## src/rtl/fifo_share_arb_if.sv

```systemverilog
// fifo_share_arb_if: requester, FIFO-side and drain-control signals of fifo_share_arb
// slave modport: the arbiter side; master modport: requesters and the attached FIFO.
interface fifo_share_arb_if #(
  parameter int DW = 4,
  parameter int DEPTH = 16
);
  localparam int LW = $clog2(DEPTH + 1);
  logic req_a, req_b;
  logic [DW-1:0] din_a, din_b;
  logic gnt_a, gnt_b;
  logic [DW-1:0] fifo_din;
  logic fifo_wr_en, fifo_rd_en;
  logic fifo_full, fifo_empty;
  logic drain_start, drain_busy, drain_done;
  logic rd_valid;
  logic [LW-1:0] level;
  logic err;
  modport slave (
    input  req_a, req_b, din_a, din_b, fifo_full, fifo_empty, drain_start,
    output gnt_a, gnt_b, fifo_din, fifo_wr_en, fifo_rd_en, drain_busy, drain_done, rd_valid, level, err
  );
  modport master (
    output req_a, req_b, din_a, din_b, fifo_full, fifo_empty, drain_start,
    input  gnt_a, gnt_b, fifo_din, fifo_wr_en, fifo_rd_en, drain_busy, drain_done, rd_valid, level, err
  );
endinterface

```

## src/rtl/fifo_share_arb.sv

```systemverilog
// fifo_share_arb: round-robin sharing of one native FIFO write port by two requesters plus a burst drainer
// Ports: CLK; RST_N (async, active-low); bus (fifo_share_arb_if.slave):
//   req_a/req_b, din_a/din_b in, gnt_a/gnt_b out  - requester handshakes
//   fifo_din, fifo_wr_en, fifo_rd_en out; fifo_full, fifo_empty in - native FIFO port
//   drain_start in; drain_busy, drain_done, rd_valid out - read burst control
//   level out (internal occupancy), err out (sticky protocol error)
// Define FIFO_ERR_CHECK_EN to build the full/empty misuse checker; otherwise err is constant 0.
module fifo_share_arb #(
  parameter int DW = 4,
  parameter int DEPTH = 16,
  parameter int BURST = 2
) (
  input logic CLK,
  input logic RST_N,
  fifo_share_arb_if.slave bus
);
  localparam int LW = $clog2(DEPTH + 1);
  localparam int CW = $clog2(BURST + 1);
  typedef enum logic [1:0] {IDLE, DRAIN, DONE} state_t;
  state_t state_q, state_d;
  logic [CW-1:0] cnt_q, cnt_d;
  logic [LW-1:0] level_q, level_d;
  logic [DW-1:0] fifo_din_q, fifo_din_d;
  logic gnt_a_q, gnt_a_d, gnt_b_q, gnt_b_d;
  logic wr_q, wr_d, rd_q, rd_d, rd_valid_q, rd_valid_d;
  logic busy_q, busy_d, done_q, done_d, last_b_q, last_b_d;
  logic elig_a, elig_b;

  // A requester granted last cycle sits out one cycle, so each side gets at most one word per two cycles.
  always_comb begin
    elig_a = bus.req_a && !gnt_a_q && level_q < LW'(DEPTH);
    elig_b = bus.req_b && !gnt_b_q && level_q < LW'(DEPTH);
    gnt_a_d = elig_a && (!elig_b || last_b_q);
    gnt_b_d = elig_b && !gnt_a_d;
    wr_d = gnt_a_d || gnt_b_d;
    fifo_din_d = gnt_a_d ? bus.din_a : gnt_b_d ? bus.din_b : '0;
    last_b_d = wr_d ? gnt_b_d : last_b_q;
  end

  // The drain ends when the burst is used up or when the words present before this cycle's
  // write are exhausted, so a requester refilling during the drain does not extend it.
  always_comb begin
    state_d = state_q;
    cnt_d = cnt_q;
    rd_d = 1'b0;
    done_d = 1'b0;
    case (state_q)
      IDLE: begin
        cnt_d = '0;
        if (bus.drain_start) state_d = DRAIN;
      end
      DRAIN: begin
        rd_d = level_q != '0 && cnt_q < CW'(BURST);
        cnt_d = cnt_q + CW'(rd_d);
        if (cnt_d == CW'(BURST) || level_q == LW'(rd_d)) state_d = DONE;
      end
      default: begin
        done_d = 1'b1;
        state_d = IDLE;
      end
    endcase
    busy_d = state_d != IDLE;
    rd_valid_d = rd_q;
    level_d = level_q + LW'(wr_d) - LW'(rd_d);
  end

  always_ff @(posedge CLK or negedge RST_N)
    if (!RST_N) begin
      state_q <= IDLE;
      cnt_q <= '0;
      level_q <= '0;
      fifo_din_q <= '0;
      gnt_a_q <= 1'b0;
      gnt_b_q <= 1'b0;
      wr_q <= 1'b0;
      rd_q <= 1'b0;
      rd_valid_q <= 1'b0;
      busy_q <= 1'b0;
      done_q <= 1'b0;
      last_b_q <= 1'b1;
    end else begin
      state_q <= state_d;
      cnt_q <= cnt_d;
      level_q <= level_d;
      fifo_din_q <= fifo_din_d;
      gnt_a_q <= gnt_a_d;
      gnt_b_q <= gnt_b_d;
      wr_q <= wr_d;
      rd_q <= rd_d;
      rd_valid_q <= rd_valid_d;
      busy_q <= busy_d;
      done_q <= done_d;
      last_b_q <= last_b_d;
    end

`ifdef FIFO_ERR_CHECK_EN
  logic err_q, err_d;
  // The FIFO acts on the edge after an enable is presented, so the flags are judged at that edge.
  always_comb err_d = err_q || (wr_q && bus.fifo_full) || (rd_q && bus.fifo_empty);
  always_ff @(posedge CLK or negedge RST_N)
    if (!RST_N) err_q <= 1'b0;
    else err_q <= err_d;
  assign bus.err = err_q;
`else
  logic unused_flags;
  assign unused_flags = bus.fifo_full ^ bus.fifo_empty;
  assign bus.err = 1'b0;
`endif

  assign bus.gnt_a = gnt_a_q;
  assign bus.gnt_b = gnt_b_q;
  assign bus.fifo_din = fifo_din_q;
  assign bus.fifo_wr_en = wr_q;
  assign bus.fifo_rd_en = rd_q;
  assign bus.rd_valid = rd_valid_q;
  assign bus.drain_busy = busy_q;
  assign bus.drain_done = done_q;
  assign bus.level = level_q;
endmodule

```

## src/flat_wrapper.sv

```systemverilog
// flat-port wrapper written by rule: the top's interface ports become plain ports
module fifo_share_arb_flat 
#(
  parameter int DW = 4,
  parameter int DEPTH = 16,
  parameter int BURST = 2
)
  (CLK, RST_N, bus_req_a, bus_req_b, bus_din_a, bus_din_b, bus_fifo_full, bus_fifo_empty, bus_drain_start, bus_gnt_a, bus_gnt_b, bus_fifo_din, bus_fifo_wr_en, bus_fifo_rd_en, bus_drain_busy, bus_drain_done, bus_rd_valid, bus_level, bus_err);
  fifo_share_arb_if #(.DW(DW), .DEPTH(DEPTH)) bus_i ();
  input logic CLK;
  input logic RST_N;
  input wire logic [$bits(bus_i.req_a)-1:0] bus_req_a;
  input wire logic [$bits(bus_i.req_b)-1:0] bus_req_b;
  input wire logic [$bits(bus_i.din_a)-1:0] bus_din_a;
  input wire logic [$bits(bus_i.din_b)-1:0] bus_din_b;
  input wire logic [$bits(bus_i.fifo_full)-1:0] bus_fifo_full;
  input wire logic [$bits(bus_i.fifo_empty)-1:0] bus_fifo_empty;
  input wire logic [$bits(bus_i.drain_start)-1:0] bus_drain_start;
  output wire logic [$bits(bus_i.gnt_a)-1:0] bus_gnt_a;
  output wire logic [$bits(bus_i.gnt_b)-1:0] bus_gnt_b;
  output wire logic [$bits(bus_i.fifo_din)-1:0] bus_fifo_din;
  output wire logic [$bits(bus_i.fifo_wr_en)-1:0] bus_fifo_wr_en;
  output wire logic [$bits(bus_i.fifo_rd_en)-1:0] bus_fifo_rd_en;
  output wire logic [$bits(bus_i.drain_busy)-1:0] bus_drain_busy;
  output wire logic [$bits(bus_i.drain_done)-1:0] bus_drain_done;
  output wire logic [$bits(bus_i.rd_valid)-1:0] bus_rd_valid;
  output wire logic [$bits(bus_i.level)-1:0] bus_level;
  output wire logic [$bits(bus_i.err)-1:0] bus_err;
  assign bus_i.req_a = bus_req_a;
  assign bus_i.req_b = bus_req_b;
  assign bus_i.din_a = bus_din_a;
  assign bus_i.din_b = bus_din_b;
  assign bus_i.fifo_full = bus_fifo_full;
  assign bus_i.fifo_empty = bus_fifo_empty;
  assign bus_i.drain_start = bus_drain_start;
  assign bus_gnt_a = bus_i.gnt_a;
  assign bus_gnt_b = bus_i.gnt_b;
  assign bus_fifo_din = bus_i.fifo_din;
  assign bus_fifo_wr_en = bus_i.fifo_wr_en;
  assign bus_fifo_rd_en = bus_i.fifo_rd_en;
  assign bus_drain_busy = bus_i.drain_busy;
  assign bus_drain_done = bus_i.drain_done;
  assign bus_rd_valid = bus_i.rd_valid;
  assign bus_level = bus_i.level;
  assign bus_err = bus_i.err;
  fifo_share_arb #(.DW(DW), .DEPTH(DEPTH), .BURST(BURST)) u_core (.CLK(CLK), .RST_N(RST_N), .bus(bus_i));
endmodule
```

## config.mk

```make
export PLATFORM = asap7
export DESIGN_NAME = fifo_share_arb_flat
export DESIGN_NICKNAME = d
export VERILOG_FILES = /design/src/rtl/fifo_share_arb_if.sv /design/src/rtl/fifo_share_arb.sv /design/src/flat_wrapper.sv
export SDC_FILE = /design/constraint.sdc
export NUM_CORES = 1
export LEC_CHECK = 0
export BUFFER_PORTS_ARGS = -buffer_cell BUFx2_ASAP7_75t_R
export CAP_MARGIN = 15
export CORE_MARGIN = 1
export CORE_UTILIZATION = 55
export CORNER = BC
export CTS_CLUSTER_DIAMETER = 15
export DETAILED_ROUTE_END_ITERATION = 8
export PLACE_DENSITY = 0.8
export SLEW_MARGIN = 25
export SYNTH_ARGS = -nofsm -noshare
export SYNTH_HDL_FRONTEND = slang
export SYNTH_SLANG_ARGS = --single-unit
```

## constraint.sdc

```tcl
# times in ps, capacitances in fF
create_clock -name CLK -period 520 [get_ports CLK]
set_input_delay 78 -clock CLK [delete_from_list [all_inputs] [get_ports CLK]]
set_output_delay 78 -clock CLK [all_outputs]
set_load 0.5 [all_outputs]
```

==> results of run 1 <==
==> logic make-up (layout without fill, tap and decap cells) <==
| group | Yosys count | in the layout |
|---|---|---|
| DFF | 21 | 21 |
| xor gates and xnor gates | 5 | 5 |
| other | 2 | 22 |
| AOI/OAI and AO/OA | 16 | 16 |
| buffers and inverters | 29 | 58 |
| adders and majority gates | 1 | 1 |
| and+or+nand+nor | 18 | 18 |
==> cell type report <==
cell class / count / area [um^2]
clock buffer: 4 / 0.452
tap: 36 / 1.05
sequential: 21 / 7.96
multi-input combinational: 40 / 4.88
timing repair buffer: 28 / 2.04
fill: 135 / 6.17
inverter: 26 / 1.15
tie: 22 / 0.962
==> routing by layer <==
layer  wire length [um]  up-vias  track usage (%)
M3                  105       55             12.5
M5                   21        0             3.84
M1                    -      360                -
M7                    0        -                0
M6                    0        0                0
M2                   72      489             11.0
M4                   22       24             2.09
==> power by group through the flow <==
stage	clock, mW	combinational [mW]	sequential, mW
detailed placement	0	0.115	0.112
global placement	0	0.112	0.112
global route	0.0415	0.121	0.112
finish	0.0396	0.115	0.110
floorplan	0	0.0936	0.108
CTS	0.0398	0.116	0.111
==> how the worst min path moves through the flow <==
| stage | from | end | cells after the start |
|---|---|---|---|
| after floorplan | u_core.bus.fifo_rd_en | u_core.bus.rd_valid | 1 |
| after global placement | u_core.bus.fifo_rd_en | u_core.bus.rd_valid | 1 |
| after detailed placement | u_core.bus.fifo_rd_en | u_core.bus.rd_valid | 1 |
| after CTS | u_core.bus.fifo_rd_en | u_core.bus.rd_valid | 1 |
| after global routing | u_core.bus.fifo_rd_en | u_core.bus.rd_valid | 1 |
| final | u_core.bus.fifo_rd_en | u_core.bus.rd_valid | 1 |
==> state kept, by name, summed over array words and instances, names as in the netlist, 2 cells and up <==
| name | cells |
|---|---|
| u_core.cnt_q | 2 |
| u_core.state_q | 2 |
| u_core.bus.level | 5 |
| u_core.bus.fifo_din | 4 |
==> placed cells by master (no fill, tap or decap), types with 2 or more instances in the layout <==
| master | n |
|---|---|
| AND2x2 | 4 |
| XNOR2x2 | 4 |
| NOR2x1 | 3 |
| BUFx2 | 31 |
| DFFASRHQNx1 | 21 |
| AO21x1 | 4 |
| OAI21x1 | 2 |
| AO22x1 | 4 |
| INVx1 | 25 |
| TIEHIx1 | 21 |
==> critical path: stages (launching register included) <==
cell and delay, ps:
DFFASRHQNx1 68, AND5x2 36, OR4x1 36, XNOR2x2 26
AND2x2 17, FAx1 20, OR3x1 27, AO21x1 17
OAI21x1 6
==> summary.txt, run 1 <==
Synthesis
  • Post-synth top area share: 55.4%
  • Top post-synthesis cells by area: DFFASRHQNx1 55%, INVx1 7.6%, XNOR2x2 4.5%
  • Unique masters post-synth: 32
  • Post-synthesis xor/xnor area fraction: 5.68%
  • Mapped Area: 14.4 um^2
  • Compound-Gate Fraction of Synth Area: 13.2%
  • Synth Area per Inst: 0.156 um^2
  • Largest family of logic cells by synthesized area: simple AND/OR/NAND/NOR gates
  • Top cells by count, synth: 25 x INVx1, 21 x DFFASRHQNx1
  • #FFs+latches synth: 21
  • Area leader, netlist: DFFASRHQNx1
  • Sequential area share after synthesis: 55.4%
  • Post-Syn Instances: 92
  • Adder-cell area share of the yosys netlist: 1.42%
  • Async SR Flop Fraction: 100%
  • Yosys warnings: 1
  • Simple-gate share of the synthesized area: 13.7%
  • Post-synth top flop: DFFASRHQNx1
  • Count leader, synth: INVx1

Finish
  • Fin area: 18.5 um^2
  • Final net count: 158
  • Final cell utilization of the core: 75.0%
  • Final non-filler cell total: 177
  • Share of post-route cells with drive strength above 1: 34.0%
  • Synth-to-Final Area Change: 28.7%
  • N_diodes: 0

Hold path
  • Worst Hold Class: flip-flop to flip-flop

Drt
  • DR pass1 iterations: 4
  • Routed vias: 928
  • 1st-iter DRT viols: 14
  • Number of routed nets with antenna violations: 0
  • Routed WL: 221 um
  • Routed wire length per instance: 1.25 um
  • Via density: 5.24
  • DRC Markers: 0

GRT
  • Vias in the first global route: 981
  • GRT Util Overall: 5.99%
  • Global-route wire length before repair: 387 um
  • Global route total overflow: 0
  • Largest net degree at the start of global routing: 22

Power and ir drop
  • Clock network fraction of design power: 15.0%
  • Static leakage: 8.13 nW
  • Switching share of power: 34.8%
  • P_sw: 0.0920 mW
  • Worst vdd ir: 4430 uV
  • Comb power frac: 43.3%
  • Share of power burned in registers: 41.8%
  • Power per cell area: 14300 nW/um^2
  • Power Total: 0.265 mW
  • Pint: 0.173 mW

Place
  • Placed cell areas: 18.1 um^2
  • Setup WS pre-CTS: 257 ps
  • GP Congestion: 0.499
  • Cell total after placement: 173
  • Post-DP HPWL: 187 um
  • I/O Buffers: 28

Clock network
  • Postcts setup bufs: 0
  • Num CTS Buffers: 3
  • Max Root-Sink Buffers: 2
  • Reg clk slew, reported paths: 27 ps
  • Post-CTS Resized: 0
  • Number of hold buffers added after cts: 0
  • Clock Sinks: 21
  • H-tree levels: 1
  • Clock Latency Late Sink: 35 ps
  • CTS root buffer: BUFx2
  • CTS tree: done

Floorplanning
  • Die area: 50.6 um^2
  • Die Ht: 7.11 um
  • Core Area: 24.7 um^2
  • # rows: 18
  • Die width: 7.11 um
  • Boundary pin count: 32
  • Initial Utilization: 58.3%

Timing
  • F_max: 3740 MHz
  • Final Hold Vio Count: 0
  • Final worst slack: 253 ps
  • Max-slew violation count: 0
  • Final setup violation count: 0
  • Crit share post-route: 51.4%
  • Post-layout min period: 267 ps
  • TNS Setup: 0 ps
  • Worst Max-Slew Pin Slew: 69.1 ps
  • RSZ-0062 raised after global routing: false
  • Setup Skew: 3.14 ps
  • Hold slack final: 30.1 ps
  • Max_slew headroom: 78.4%

Worst setup path
  • WP data arrival: 289 ps
  • Reg2reg setup slack: 253 ps
  • Startpoint Class: flip-flop
  • Worst r2r src: u_core.bus.level[1]
  • Worst R2R End: u_core.bus.level[4]
  • CP startpoint: u_core.bus.level[1]
  • Crit path to: u_core.bus.level[4]
  • Worst reg2reg path depth: 8
  • Crit-path max FO: 8
  • WS Path Type: flip-flop to flip-flop
  • CP Capture Type: flip-flop
  • Crit path required time: 542 ps

Run status
  • Status: completed

Run
  • Max cap viols: 0
Note: power is estimated with default switching activity, not from simulation.
==> run 2, diff against run 1 <==
- ABC_AREA: unset -> 1
- CORE_UTILIZATION: 55 -> 48
- PLACE_DENSITY: 0.8 -> 0.73
- clock period: 520 -> 220 ps (I/O delays scaled with it)
==> summary.txt, run 2 <==
Worst setup path
  • CP Capture Type: flip-flop
  • WS Path Type: flip-flop to flip-flop
  • Worst stage delay on the critical path: 58 ps (-9 ps)
  • WP data arrival: 240 ps (-49 ps)
  • Worst-path cell chain: NAND2x2 > NOR2x2 > AOI21x1 > NAND3x1 > NAND2x2 > AND2x4 > FAx1 > OR4x2 > AOI22x1
  • CP max-delay cell: DFFASRHQNx1
  • Startpoint Class: flip-flop
  • Crit path required time: 245 ps (-297 ps)
  • Crit path top cell by count: NAND2x2
  • Crit-path max FO: 3 (-5)

Synthesis
  • Post-synth top area share: 49.1% (-6.3 points)
  • Post-Syn Instances: 108 (+17%)
  • Synth Area per Inst: 0.150 um^2 (-3.8%)
  • Post-synth top flop: DFFASRHQNx1
  • Unique masters post-synth: 29 (-9.4%)
  • Sequential area share after synthesis: 49.1% (-6.3 points)
  • Area leader, netlist: DFFASRHQNx1
  • Yosys warnings: 1 (unchanged)
  • Top cells by count, synth: 24 x INVx1, 21 x DFFASRHQNx1, 8 x NOR2x1
  • Count leader, synth: INVx1
  • Async SR Flop Fraction: 100% (unchanged)
  • Top post-synthesis cells by area: DFFASRHQNx1 49%, INVx1 6.5%, NOR2x1 4.3%
  • Mapped Area: 16.2 um^2 (+13%)
  • #FFs+latches synth: 21 (unchanged)

Finish
  • Commonest cells after routing, fill and taps aside: 31 x BUFx2, 24 x INVx1, 21 x DFFASRHQNx1, 21 x TIEHIx1, 16 x BUFx3
  • Max FFs per register: 5 (unchanged)
  • N_diodes: 0 (unchanged)
  • Filler cell count: 180 (+33%)
  • Most common cell after layout, fill and taps aside: BUFx2
  • Final cell utilization of the core: 66.8% (-8.2 points)
  • Synth-to-Final Area Change: 34.9%
  • Share of post-route cells with drive strength above 1: 42.8% (+8.7 points)
  • Final net count: 190 (+20%)

GRT
  • Global-route wire length before repair: 462 um (+19%)
  • Global route total overflow: 0 (unchanged)
  • Largest net degree at the start of global routing: 22 (unchanged)
  • Vias in the first global route: 1109 (+13%)
  • GRT Util Overall: 6.11% (+0.12 points)

Power and ir drop
  • P_sw: 0.375 mW (+310%)
  • Static leakage: 10.4 nW (+28%)
  • Clock network fraction of design power: 7.8% (-7.2 points)
  • Comb power frac: 61.9% (+19 points)
  • Share of power burned in registers: 30.4% (-11 points)
  • Switching share of power: 41.2% (+6.4 points)
  • Power Total: 0.909 mW (+240%)
  • Worst vdd ir: 22300 uV (+400%)
  • Pint: 0.535 mW (+210%)
  • Power per cell area: 41600 nW/um^2 (+190%)

Clock network
  • Clock Latency Late Sink: 36 ps (about the same)
  • Num CTS Buffers: 3 (unchanged)
  • Max Root-Sink Buffers: 2 (unchanged)
  • Number of hold buffers added after cts: 0 (unchanged)
  • CTS tree: done
  • Reg clk slew, reported paths: 29 ps (+2 ps)
  • H-tree levels: 1 (unchanged)
  • Clock Sinks: 21 (unchanged)
  • CTS root buffer: BUFx2

Drt
  • Routed vias: 1063 (+15%)
  • 1st-iter DRT viols: 15 (+1)
  • Routed WL: 271 um (+23%)
  • Number of routed nets with antenna violations: 0 (unchanged)
  • Via density: 4.94 (-5.7%)
  • Routed wire length per instance: 1.26 um (+0.95%)
  • DRC Markers: 0 (unchanged)
  • DR pass1 iterations: 2 (-2)

Timing
  • Max_slew headroom: 78.3% (-0.11 points)
  • TNS Setup: 0 ps (unchanged)
  • Final Hold Vio Count: 0 (unchanged)
  • Worst Max-Slew Pin Slew: 69.5 ps (+0.367 ps)
  • Final setup violation count: 0 (unchanged)
  • RSZ-0062 raised after global routing: true
  • Final worst slack: 5.10 ps (-248 ps)
  • Post-layout min period: 215 ps (-52.4 ps)
  • Hold slack final: 0.946 ps (-29.2 ps)
  • Setup Skew: 2.88 ps (-0.265 ps)
  • F_max: 4650 MHz (+24%)
  • Crit share post-route: 97.7% (+46 points)
  • Max-slew violation count: 0 (unchanged)

Place
  • Setup WS pre-CTS: 5.55 ps (-251 ps)
  • I/O Buffers: 28 (unchanged)
  • Post-DP HPWL: 225 um (+20%)
  • GP Congestion: 0.499 (-0.10%)

Floorplanning
  • # rows: 21 (+3)
  • Boundary pin count: 32 (unchanged)
  • Core Area: 32.8 um^2 (+33%)
  • Die width: 7.81 um (+9.9%)
  • Die Ht: 7.81 um (+9.9%)
  • Die area: 61.1 um^2 (+21%)
  • Initial Utilization: 49.5% (-8.7 points)

Run
  • Max cap viols: 0 (unchanged)

Run status
  • Status: completed

Hold path
  • Worst Hold Class: primary input to asynchronous set/reset pin
run 2: logic make-up after synthesis:
logic type / count (synthesis) / synth area share [%]
other: 2 / 0.539
and+or+nand+nor: 28 / 20.3
AOI/OAI and AO/OA: 20 / 14.6
xor gates and xnor gates: 3 / 3.14
buffers and inverters: 33 / 11.1
DFF: 21 / 49.1
adders and majority gates: 1 / 1.26
run 2: path summary, 6_finish.rpt:
kind                       depth (start not counted)  slack [ps]                  start                endpoint
min in group CLK                                   2           6           bus_din_b[0]  u_core.bus.fifo_din[0]
min                                                1         0.9                  RST_N        u_core.bus.gnt_b
max                                                9           5    u_core.bus.level[1]     u_core.bus.level[4]
min reg2reg                                        1          30  u_core.bus.fifo_rd_en     u_core.bus.rd_valid
max in group asynchronous                          1         187                  RST_N         u_core.last_b_q
max reg2reg                                        9           5    u_core.bus.level[1]     u_core.bus.level[4]
run 2: worst max-delay path, delay by kind of cell, from the launching register on:
family	cells	cell delay (ps)
AOI/OAI and AO/OA	2	23
adders and majority gates	1	15
DFF	1	58
and+or+nand+nor	6	105
run 2: layout make-up:
| class | count | area, um^2 | share of cell area, % |
|---|---|---|---|
| Clock buffer | 3 | 0.219 | 0.999 |
| Clock inverter | 1 | 0.0875 | 0.400 |
| Inverter | 30 | 1.49 | 6.80 |
| Multi-Input combinational cell | 52 | 6.50 | 29.7 |
| Sequential cell | 21 | 7.96 | 36.4 |
| Tap cell | 42 | 1.22 | 5.60 |
| Tie cell | 22 | 0.962 | 4.40 |
| Timing Repair Buffer | 44 | 3.44 | 15.7 |
run 2: repair_timing:
item                       in CTS  in global routing
gates resized for setup         0                  1
setup buffers                   0                  4
setup endpoints to repair       0                  2
run 2: power by group through the flow:
stage / logic (mW) / registers [mW] / clock network (mW)
after detailed placement: 0.532 / 0.280 / 0
after global placement: 0.526 / 0.279 / 0
after global routing: 0.589 / 0.280 / 0.0753
final: 0.563 / 0.276 / 0.0705
after floorplan: 0.378 / 0.290 / 0
after CTS: 0.535 / 0.276 / 0.0712
run 2: per-layer routing:
layer	global-route usage, %	vias up	wire length (um)
M1	-	425	-
M2	10.9	562	84
M3	13.2	52	144
M4	1.94	24	22
M5	3.96	0	21
M6	0	0	0
M7	0	-	0
run 2: stage by stage:
stage	instance area, um^2	std cells
after CTS	21.5	211
after global routing	21.9	215
after floorplan	17.2	128
after global placement	21.2	207
after detailed placement	21.2	207
final	21.9	215
==> run 3, diff against run 2 <==
- SETUP_SLACK_MARGIN: unset -> 20.0
==> summary.txt, run 3 (synthesis results as in run 2) <==
Run status
  • Status: completed

Floorplanning
  • Initial Utilization: 49.5% (unchanged)
  • Die Ht: 7.81 um (unchanged)
  • # rows: 21 (unchanged)
  • Die width: 7.81 um (unchanged)
  • Die area: 61.1 um^2 (unchanged)
  • Core Area: 32.8 um^2 (unchanged)
  • Boundary pin count: 32 (unchanged)

Timing
  • F_max: 4670 MHz (+0.42%)
  • Post-layout min period: 214 ps (-0.897 ps)
  • Final Hold Vio Count: 0 (unchanged)
  • Max_slew headroom: 78.3% (about the same)
  • Max-slew violation count: 0 (unchanged)
  • TNS Setup: 0 ps (unchanged)
  • Final setup violation count: 0 (unchanged)
  • Crit share post-route: 97.3% (-0.41 points)
  • Final worst slack: 6.00 ps (+0.897 ps)
  • Worst Max-Slew Pin Slew: 69.5 ps (+0.0651 ps)
  • Setup Skew: 3.19 ps (+0.311 ps)
  • RSZ-0062 raised after global routing: true
  • Hold slack final: 1.26 ps (+0.316 ps)

Place
  • Cell total after placement: 207 (unchanged)
  • GP Congestion: 0.499 (unchanged)
  • Setup WS pre-CTS: 5.55 ps (unchanged)
  • Post-DP HPWL: 225 um (unchanged)
  • I/O Buffers: 28 (unchanged)

Hold path
  • Worst Hold Class: primary input to asynchronous set/reset pin

Clock network
  • CTS root buffer: BUFx2
  • H-tree levels: 1 (unchanged)
  • Number of hold buffers added after cts: 0 (unchanged)
  • CTS tree: done
  • Num CTS Buffers: 3 (unchanged)
  • Clock Latency Late Sink: 35 ps (about the same)
  • Reg clk slew, reported paths: 28 ps (about the same)
  • Max Root-Sink Buffers: 2 (unchanged)
  • Clock Sinks: 21 (unchanged)

Drt
  • 1st-iter DRT viols: 23 (+8)
  • Number of routed nets with antenna violations: 0 (unchanged)
  • M3 WL: 146 um (+1.4%)
  • DR pass1 iterations: 2 (unchanged)
  • M2 WL: 82 um (-2.4%)
  • Routed wire length per instance: 1.25 um (-1.0%)
  • Routed vias: 1066 (+0.28%)
  • DRC Markers: 0 (unchanged)
  • Routed WL: 272 um (+0.37%)
  • Via density: 4.89 (-1.1%)
  • WL M4: 22 um (unchanged)

GRT
  • Global route total overflow: 0 (unchanged)
  • Vias in the first global route: 1116 (+0.63%)
  • GRT Util Overall: 6.17% (+0.061 points)
  • Global-route wire length before repair: 466 um (+0.87%)
  • Largest net degree at the start of global routing: 22 (unchanged)

Run
  • Max cap viols: 0 (unchanged)

Power and ir drop
  • Worst vdd ir: 22500 uV (+1.2%)
  • Static leakage: 10.7 nW (+2.6%)
  • Power per cell area: 41800 nW/um^2 (+0.55%)

Finish
  • Final net count: 193 (+1.6%)
  • Final cell utilization of the core: 67.6% (+0.80 points)
  • N_diodes: 0 (unchanged)
  • Synth-to-Final Area Change: 36.5%
  • Final non-filler cell total: 218 (+1.4%)
  • Commonest cells after routing, fill and taps aside: 31 x BUFx2, 24 x INVx1, 21 x DFFASRHQNx1, 21 x TIEHIx1, 19 x BUFx3
  • Share of post-route cells with drive strength above 1: 43.8% (+0.98 points)
  • Filler cell count: 180 (unchanged)
  • Most common cell after layout, fill and taps aside: BUFx2
  • Max FFs per register: 5 (unchanged)

Worst setup path
  • Crit-path max FO: 3 (unchanged)
  • Worst reg2reg path depth: 9 (unchanged)
  • WP data arrival: 237 ps (-3 ps)
  • Startpoint Class: flip-flop
  • Worst r2r src: u_core.bus.level[2]
  • CP Capture Type: flip-flop
  • Crit path required time: 243 ps (-2 ps)
  • Worst R2R End: u_core.bus.level[4]
  • WS Path Type: flip-flop to flip-flop
  • Reg2reg setup slack: 6 ps (about the same)
[run 3: cell count changes in the layout (fill, tap and decap cells not counted)]
cell,change
BUFx3,+3
[run 3: worst max-delay path by stage]
stage	from	to	slack (ps)	cells past startpoint
3_3_place_gp	u_core.state_q[1]	u_core.bus.level[4]	8	9
3_5_place_dp	u_core.state_q[1]	u_core.bus.level[4]	6	9
4_1_cts	u_core.bus.level[1]	u_core.bus.level[4]	5	9
6_report	u_core.bus.level[2]	u_core.bus.level[4]	6	9
5_1_grt	u_core.bus.level[1]	u_core.bus.level[2]	0.04	9
2_1_floorplan	u_core.bus.level[1]	u_core.bus.level[4]	-26	9
[run 3: area by class of cell]
| type | instances | area (um^2) | area share [%] |
|---|---|---|---|
| clock inverter | 1 | 0.0875 | 0.395 |
| sequential | 21 | 7.96 | 35.9 |
| timing repair buffer | 47 | 3.70 | 16.7 |
| inverter | 30 | 1.49 | 6.71 |
| tap | 42 | 1.22 | 5.53 |
| tie | 22 | 0.962 | 4.34 |
| multi-input combinational | 52 | 6.50 | 29.4 |
| clock buffer | 3 | 0.219 | 0.987 |
[run 3: what timing repair did]
item,in CTS,in global routing
setup buffers,3,4
setup endpoints to repair,2,3
pin swaps,7,4
endpoints found under the hold margin,0,0
resized for setup,1,0
gates cloned,0,0
[run 3: report_power, final]
part | internal, mW | leakage [nW] | switching, mW | total (mW)
clock network | 0.0217 | 0.196 | 0.0477 | 0.0695
registers | 0.227 | 2.38 | 0.0491 | 0.276
logic | 0.299 | 8.08 | 0.280 | 0.580
total | 0.548 | 10.7 | 0.377 | 0.925
[run 3: worst max-delay path, stage by stage (launching register included)]
cell and delay, ps:
DFFASRHQNx1 57, NAND2x2 19, NOR2x2 11, AOI21x1 13, NAND3x1 14, NAND2x2 12, AND2x4 15, FAx1 15
OR4x2 33, AOI22x1 11
[run 3: per-stage QoR]
stage / total power [mW] / area [um^2]
floorplan: 0.668 / 17.2
global placement: 0.805 / 21.2
detailed placement: 0.813 / 21.2
CTS: 0.905 / 21.8
global route: 0.962 / 22.1
finish: 0.925 / 22.1
[run 3: routing by layer]
layer	GRT usage (%)	share of wire (%)
M7	0	0
M6	0	0
M4	1.94	8.1
M3	13.5	54
M2	10.9	30
M5	3.96	7.7
